`src/rtl/cmp_pkg.sv`:
```
// ----------------------------------------------------------------------------
// cmp_pkg
//   Shared definitions for the registered magnitude comparator.
//
//   rel_t packs the three relation flags as {eq, gt, lt}. A valid result
//   always carries exactly one set bit. REL_NONE is the cleared state seen
//   after reset and before the first sampled operand pair.
// ----------------------------------------------------------------------------
package cmp_pkg;

    // {eq, gt, lt}
    typedef logic [2:0] rel_t;

    localparam rel_t REL_EQ   = 3'b100;
    localparam rel_t REL_GT   = 3'b010;
    localparam rel_t REL_LT   = 3'b001;
    localparam rel_t REL_NONE = 3'b000;

    // Collapses the ripple-chain result into a one-hot relation.
    // Less-than is implied whenever the operands are neither equal nor
    // greater, so it never needs its own chain.
    function automatic rel_t rel_from_chain(input logic eq, input logic gt);
        rel_t rel;
        rel = REL_NONE;
        if (eq) begin
            rel = REL_EQ;
        end else if (gt) begin
            rel = REL_GT;
        end else begin
            rel = REL_LT;
        end
        return rel;
    endfunction

endpackage : cmp_pkg

```
`src/rtl/cmp_bit_slice.sv`:
```
// ----------------------------------------------------------------------------
// cmp_bit_slice
//   One bit of an MSB-first ripple magnitude comparator.
//
//   Ports
//     a, b     in   operand bits at this position
//     eq_in    in   all more-significant bits were equal
//     gt_in    in   a more-significant bit already decided A > B
//     eq_out   out  equality carried to the next lower bit
//     gt_out   out  greater-than carried to the next lower bit
//
//   Once a higher bit has decided the relation, eq_in drops and this slice
//   can no longer change the outcome; the decision just passes through.
// ----------------------------------------------------------------------------
module cmp_bit_slice (
    input  logic a,
    input  logic b,
    input  logic eq_in,
    input  logic gt_in,
    output logic eq_out,
    output logic gt_out
);

    assign eq_out = eq_in & ~(a ^ b);
    assign gt_out = gt_in | (eq_in & a & ~b);

endmodule : cmp_bit_slice

```
`src/rtl/comparator.sv`:
```
// ----------------------------------------------------------------------------
// comparator
//   Registered magnitude comparator for two WIDTH-bit operands, unsigned or
//   two's-complement depending on SIGNED. Result flags are one-hot and come
//   straight from flops, so there is no combinational path from A/B to the
//   outputs.
//
//   Parameters
//     WIDTH   operand width in bits (>= 1)
//     SIGNED  0: unsigned compare, 1: two's-complement compare
//
//   Ports
//     clk        in   rising-edge clock
//     rst_n      in   asynchronous active-low reset
//     A, B       in   operands
//     in_valid   in   operands are sampled on a rising edge while high
//     AequalsB   out  registered A == B
//     AgreaterB  out  registered A > B
//     AlessB     out  registered A < B
//     out_valid  out  flags hold the result of a sampled operand pair
//
//   Handshake: in_valid is a one-sided valid with no ready; every rising
//   edge with in_valid high captures A/B, and the result plus out_valid=1
//   appear one cycle later. Edges with in_valid low leave the outputs
//   untouched, so a result stays visible until the next sampled pair.
//   out_valid=1 implies exactly one flag is high; out_valid=0 implies all
//   flags are low.
// ----------------------------------------------------------------------------
module comparator
    import cmp_pkg::*;
#(
    parameter int WIDTH  = 2,
    parameter int SIGNED = 0
) (
    input  logic             clk,
    input  logic             rst_n,
    input  logic [WIDTH-1:0] A,
    input  logic [WIDTH-1:0] B,
    input  logic             in_valid,
    output logic             AequalsB,
    output logic             AgreaterB,
    output logic             AlessB,
    output logic             out_valid
);

    // Flipping the sign bit maps two's-complement order onto unsigned
    // order (most negative -> 0, most positive -> all ones), so a single
    // unsigned chain serves both modes.
    localparam logic [WIDTH-1:0] MSB_MASK =
        (SIGNED != 0) ? (WIDTH'(1) << (WIDTH - 1)) : '0;

    logic [WIDTH-1:0] a_biased;
    logic [WIDTH-1:0] b_biased;

    assign a_biased = A ^ MSB_MASK;
    assign b_biased = B ^ MSB_MASK;

    // ------------------------------------------------------------------
    // Ripple chain, MSB first. Index WIDTH is the seed above the MSB:
    // "equal so far" and "not yet greater". Index 0 is the final verdict.
    // ------------------------------------------------------------------
    logic [WIDTH:0] eq_chain;
    logic [WIDTH:0] gt_chain;

    assign eq_chain[WIDTH] = 1'b1;
    assign gt_chain[WIDTH] = 1'b0;

    for (genvar i = WIDTH - 1; i >= 0; i--) begin : g_slice
        cmp_bit_slice u_slice (
            .a      (a_biased[i]),
            .b      (b_biased[i]),
            .eq_in  (eq_chain[i+1]),
            .gt_in  (gt_chain[i+1]),
            .eq_out (eq_chain[i]),
            .gt_out (gt_chain[i])
        );
    end

    rel_t rel_cmp;

    assign rel_cmp = rel_from_chain(eq_chain[0], gt_chain[0]);

    // ------------------------------------------------------------------
    // Output register
    // ------------------------------------------------------------------
    rel_t rel_d;
    rel_t rel_q;
    logic out_valid_d;
    logic out_valid_q;

    always_comb begin
        rel_d       = rel_q;
        out_valid_d = out_valid_q;
        if (in_valid) begin
            rel_d       = rel_cmp;
            out_valid_d = 1'b1;
        end
    end

    always_ff @(posedge clk or negedge rst_n) begin
        if (!rst_n) begin
            rel_q       <= REL_NONE;
            out_valid_q <= 1'b0;
        end else begin
            rel_q       <= rel_d;
            out_valid_q <= out_valid_d;
        end
    end

    assign AequalsB  = rel_q[2];
    assign AgreaterB = rel_q[1];
    assign AlessB    = rel_q[0];
    assign out_valid = out_valid_q;

endmodule : comparator

```
`config.mk`:
```
export PLATFORM = ihp-sg13g2
export DESIGN_NAME = comparator
export DESIGN_NICKNAME = d
export VERILOG_FILES = /design/src/rtl/cmp_pkg.sv /design/src/rtl/cmp_bit_slice.sv /design/src/rtl/comparator.sv
export SDC_FILE = /design/constraint.sdc
export NUM_CORES = 1
export LEC_CHECK = 0
export BUFFER_PORTS_ARGS = -buffer_cell sg13g2_buf_2
export CAP_MARGIN = 20
export CORE_AREA = 18 18 81 84
export CTS_CLUSTER_SIZE = 7
export DETAILED_ROUTE_END_ITERATION = 12
export DIE_AREA = 0 0 99 102
export HOLD_SLACK_MARGIN = 0.15
export PLACE_DENSITY_LB_ADDON = 0.05
export SKIP_CTS_REPAIR_TIMING = 1
export SYNTH_ARGS = -nofsm -noshare
export SYNTH_HDL_FRONTEND = slang
export SYNTH_SLANG_ARGS = --single-unit
```
`constraint.sdc`:
```
create_clock -name clk -period 0.8 [get_ports clk]
set_input_delay 0 -clock clk [delete_from_list [all_inputs] [get_ports clk]]
set_output_delay 0 -clock clk [all_outputs]
set_load 0.02 [all_outputs]
```
==> results of run 1 <==
[cells by family (layout without fill, tap and decap cells)]
kind of cell           count (synthesis)  in the layout  synth area share, %
multiplexers                           1              1                 5.10
buffers and inverters                  2             18                 3.06
AND/OR/NAND/NOR                        6              6                 17.3
flip-flops                             4              4                 55.1
AO/OA/AOI/OAI                          6              6                 15.3
XOR/XNOR                               1              1                 4.08
[layout by cell type, fill, tap and decap left out, drive strengths merged, types with 2 or more instances in the layout]
master       Yosys  routed
a21oi            2       2
buf              0      13
dfrbpq           4       4
dlygate4sd3      0       3
inv              2       2
nand2b           2       2
nor2b            2       2
o21ai            4       4
[routing by layer]
layer / up-vias / GRT usage [%] / wire [µm]
Metal1: 102 / - / -
Metal2: 85 / 3.67 / 467
Metal3: 0 / 2.01 / 389
Metal4: 0 / 0 / 0
Metal5: - / 0 / 0
[final timing paths]
path / slack [ns] / start / to / depth (start not counted)
max in group asynchronous: 0.35 / rst_n / rel_q[0]$_DFFE_PN0P_ / 2
worst min-delay path: 0.12 / B[1] / rel_q[0]$_DFFE_PN0P_ / 3
min in group asynchronous: 0.43 / rst_n / out_valid$_DFFE_PN0P_ / 2
worst max-delay path: 0.06 / A[1] / rel_q[2]$_DFFE_PN0P_ / 5
worst max register to register: 0.39 / rel_q[0]$_DFFE_PN0P_ / rel_q[0]$_DFFE_PN0P_ / 2
worst min register to register: 0.29 / rel_q[1]$_DFFE_PN0P_ / rel_q[1]$_DFFE_PN0P_ / 2
[worst max-delay path, stage by stage]
cell and delay, ns:
dlygate4sd3_1 0.36, buf_2 0.09, xor2_1 0.10, nor3_1 0.11, mux2_1 0.11
[area by class of cell]
cell class,count,area share [%]
flip-flops and latches,4,37.5
multi-input cells,14,28.5
repair buffers,13,26.7
clock buffers,3,5.21
inverters,2,2.08
[registers in the layout, summed over array words and instances, names as in the netlist]
name,count
rel_q,3
out_valid,1
[stage by stage]
step	util (%)	setup TNS, ns
floorplan	-	0
global placement	11.1	0
detailed placement	11.1	0
CTS	11.8	0
global route	13.0	-0.00195
finish	13.0	0
[report_power, final]
| part | total [µW] | internal (µW) | switching [µW] |
|---|---|---|---|
| logic | 73.5 | 39.2 | 34.3 |
| registers | 288 | 283 | 4.99 |
| clock network | 121 | 73.0 | 47.5 |
| total | 482 | 395 | 86.8 |
==> flow_metrics.tcl, run 1 <==
set metrics [dict create \
    outcome "completed" \
    max_cap_violations 0 \
    cp_max_fo 3 \
    hold_path.class "in2reg" \
    num_vias 187 \
    hpwl_um 728 \
    finClkSkew_ns 0 \
    rows 17 \
    antenna_found_initial 0 \
    nets 45 \
    drv_fanout 0 \
    synth_nets 27 \
    ys_types 10 \
    yosys-top-cells-area "dfrbpq_1 (55%), o21ai_1 (10%), nor2b_2 (7.1%)" \
    final_hold_viol_count 0 \
    end_kind "flip-flop" \
    htreeDepth 1 \
    clk_path_buf_depth 2 \
    drive_above_1_share_pct 41.7 \
    place_ws_ns 0.273 \
    boundaryPins 11 \
    critPathRequiredTime_ns 0.82 \
    detail_route.iter0.violations 13 \
    n_antenna_cell 0 \
    clk_latency_ns 0.13 \
    slew_headroom_pct 95.7 \
    p_leak_uw 0.218 \
    first_pass_iters 2 \
    seq_area_frac_synth_pct 55.1 \
    routedWlPerCell_um 23.8 \
    crit_type "in2reg" \
    cts_sinks 4 \
    fin_crit_ns 0.743 \
    grt_start_max_net_pins 7 \
    ant_nets 0 \
    cts-root-buf "buf_2" \
    drc 0 \
    seqCellArea_um2 196 \
    fin_total_pwr_uw 482 \
    synth_top_area_share_pct 55.1 \
    fillers 307 \
    cp-start-kind "primary input" \
    grt_pass1_vias 204 \
    synthCells 20 \
    avgViaCountPerCell 5.19 \
    syn_area_um2 356 \
    initial_core_util_pct 8.87 \
    area_growth_pct 46.9 \
    fin_hold_ws_ns 0.121 \
    grt_overflow_total 0 \
    worst_pin_slew_ns 0.108 \
    stdcell_count 36 \
    ys.flop_type "dfrbpq_1" \
    vdd_drop_max_uv 4140 \
    synth_commonest_cells "dfrbpq_1 (4), o21ai_1 (4)" \
    cts_buffers 3 \
    grtUsageTotal_pct 1.38 \
    clkTransAtPathRegs_ns 0.03 \
    period_share_pct 92.9 \
    synth.avg_cell_area_um2 17.8 \
    slew_viol_final 0 \
    final_area_um2 523 \
    fmax_mhz 1350 \
    cts_tree "built" \
    die-area_um2 10100 \
    core_um2 4010 \
    nWellTaps 0 \
    die_w_um 99 \
    setup_viol 0 \
    place_congestion 0.472 \
    place_inst 30 \
    crit_arrival_ns 0.76 \
    multi_input_area_um2 149 \
    synth-seq-cells 4 \
    power_density_nw_per_um2 923 \
    placed_area_um2 446 \
    ys_warn_count 1 \
    port_buffers 10 \
    die_h_um 102 \
    drt_wl_total_um 857 \
    grt_pass1_wl_um 1300 \
    setup_ws_ns 0.0567 \
    synth.largest_area_cell "dfrbpq_1" \
]
Note: power is estimated with default switching activity, not from simulation.
==> run 2, diff against run 1 <==
Settings changed: CELL_PAD_IN_SITES_DETAIL_PLACEMENT from default to 1, CELL_PAD_IN_SITES_GLOBAL_PLACEMENT from default to 2, CTS_BUF_LIST from default to sg13g2_buf_8 sg13g2_buf_16.
==> run 2 against run 1 <==
First-iteration DRC count shrank 85%. Die area is the same. Clock power grew to 2.8 times the previous value. Design area grew 8.3%. Clock skew is the same. Hold slack gained 0.027 ns. Utilization grew 1.1 points. Sequential cell count is the same. Total power grew 46%. Via count shrank 6.4%. Register-to-register slack is essentially flat. Critical endpoint is now rel_q[0]$_DFFE_PN0P_.
==> flow_metrics.tcl, run 2 (synthesis results as in run 1) <==
set metrics [dict create \
    min_from "A[1]" \
    drive_above_1_share_pct 41.7 \
    crit_family "buffers and inverters" \
    cts_sinks 4 \
    slowest_delay_ns 0.34 \
    n_antenna_cell 0 \
    fmax_mhz 1590 \
    rows 17 \
    power_density_nw_per_um2 1240 \
    r2r_cells 2 \
    port_buffers 10 \
    clkTransAtPathRegs_ns 0.02 \
    boundaryPins 11 \
    crit_arrival_ns 0.61 \
    path_cells "dlygate4sd3_1, buf_2, o21ai_1, o21ai_1" \
    slew_viol_final 0 \
    clk_latency_ns 0.12 \
    nWellTaps 0 \
    vdd_drop_max_uv 3430 \
    wl_metal2_um 509 \
    slew_headroom_pct 95.8 \
    largest_register_ffs 3 \
    hpwl_um 751 \
    outcome "completed" \
    area_growth_pct 59.2 \
    htreeDepth 1 \
    reg2reg_from "rel_q[0]$_DFFE_PN0P_" \
    grt_pass1_vias 205 \
    end_kind "flip-flop" \
    routedWlPerCell_um 24.4 \
    grtUsageTotal_pct 1.45 \
    metal3_wirelength_um 368 \
    cp_max_fo 6 \
    num_vias 175 \
    first_pass_iters 2 \
    crit_type "in2reg" \
    period_share_pct 78.5 \
    initial_core_util_pct 8.87 \
    route.metal4.wl_um 0 \
    die_w_um 99 \
    p_leak_uw 0.213 \
    path_buf_inv 2 \
    max_cap_violations 0 \
    place_ws_ns 0.264 \
    cts_buffers 3 \
    critical_path_depth 4 \
    die_h_um 102 \
    core_um2 4010 \
    setup_ws_ns 0.172 \
    ant_nets 0 \
    worst_pin_slew_ns 0.106 \
    final_common_cell "buf_2" \
    setup_viol 0 \
    nets 45 \
    critPathRequiredTime_ns 0.78 \
    die-area_um2 10100 \
    clk_path_buf_depth 2 \
    regMostFlops "rel_q" \
    tns_ns 0 \
    cp-start-kind "primary input" \
    stdcell_count 36 \
    fin_total_pwr_uw 704 \
    drc 0 \
    finClkSkew_ns 0 \
    cpMostUsedCell "o21ai_1" \
    cts-root-buf "buf_8" \
    avgViaCountPerCell 4.86 \
    final_hold_viol_count 0 \
    holdPathStages 4 \
    cts_tree "built" \
    detail_route.iter0.violations 2 \
    crit_path_top_delay_cell "dlygate4sd3_1" \
    grt_pass1_wl_um 1350 \
    place_congestion 0.471 \
    drt_wl_total_um 877 \
    r2r_slack_ns 0.38 \
    grt_start_max_net_pins 7 \
    layout_common_cells "buf_2 (10), o21ai_1 (4), dfrbpq_1 (4), buf_8 (3), dlygate4sd3_1 (3)" \
    rsz0062_at_grt "false" \
    hold_path.class "in2reg" \
    fin_crit_ns 0.628 \
    grt_overflow_total 0 \
    place_inst 30 \
    worstSetupStartpoint "in_valid" \
    drv_fanout 0 \
    fin_hold_ws_ns 0.148 \
    antenna_found_initial 0 \
]
## run 2: cell types whose count changed in the layout (fill, tap and decap cells not counted)
cell | before | now
buf_2 | 13 | 10
buf_8 | 0 | 3
## run 2: path summary, 6_finish.rpt
check | to
setup / recovery | rel_q[0]$_DFFE_PN0P_
hold / removal | rel_q[0]$_DFFE_PN0P_
setup reg to reg | rel_q[0]$_DFFE_PN0P_
hold reg to reg | rel_q[1]$_DFFE_PN0P_
max in group asynchronous | rel_q[0]$_DFFE_PN0P_
min in group asynchronous | out_valid$_DFFE_PN0P_
## run 2: layer usage
metal | vias to the layer above | part of all wire [%] | GRT usage (%)
Metal1 | 105 | - | -
Metal5 | - | 0 | 0
Metal2 | 70 | 58 | 3.39
Metal3 | 0 | 42 | 2.49
Metal4 | 0 | 0 | 0
## run 2: area by class of cell
cell class,instances,area (µm²)
timing repair buffer,13,140
multi-input combinational,14,149
sequential,4,196
inverter,2,10.9
fill,319,3440
clock buffer,3,70.8
## run 2: report_power, final
group	internal (µW)	switching, µW	total (µW)
registers	284	5.06	289
clock network	274	66.8	341
logic	39.2	35.1	74.3
## run 2: worst min-delay path, cell delays in order
cell	delay, ns
buf_2	0.07
inv_1	0.03
a21oi_1	0.05
o21ai_1	0.07
## run 2: per-stage QoR
stage	util, %	area [µm²]
after global routing	14.1	566
after CTS	12.9	517
final	14.1	566
after global placement	11.1	446
after floorplan	-	356
after detailed placement	11.1	446
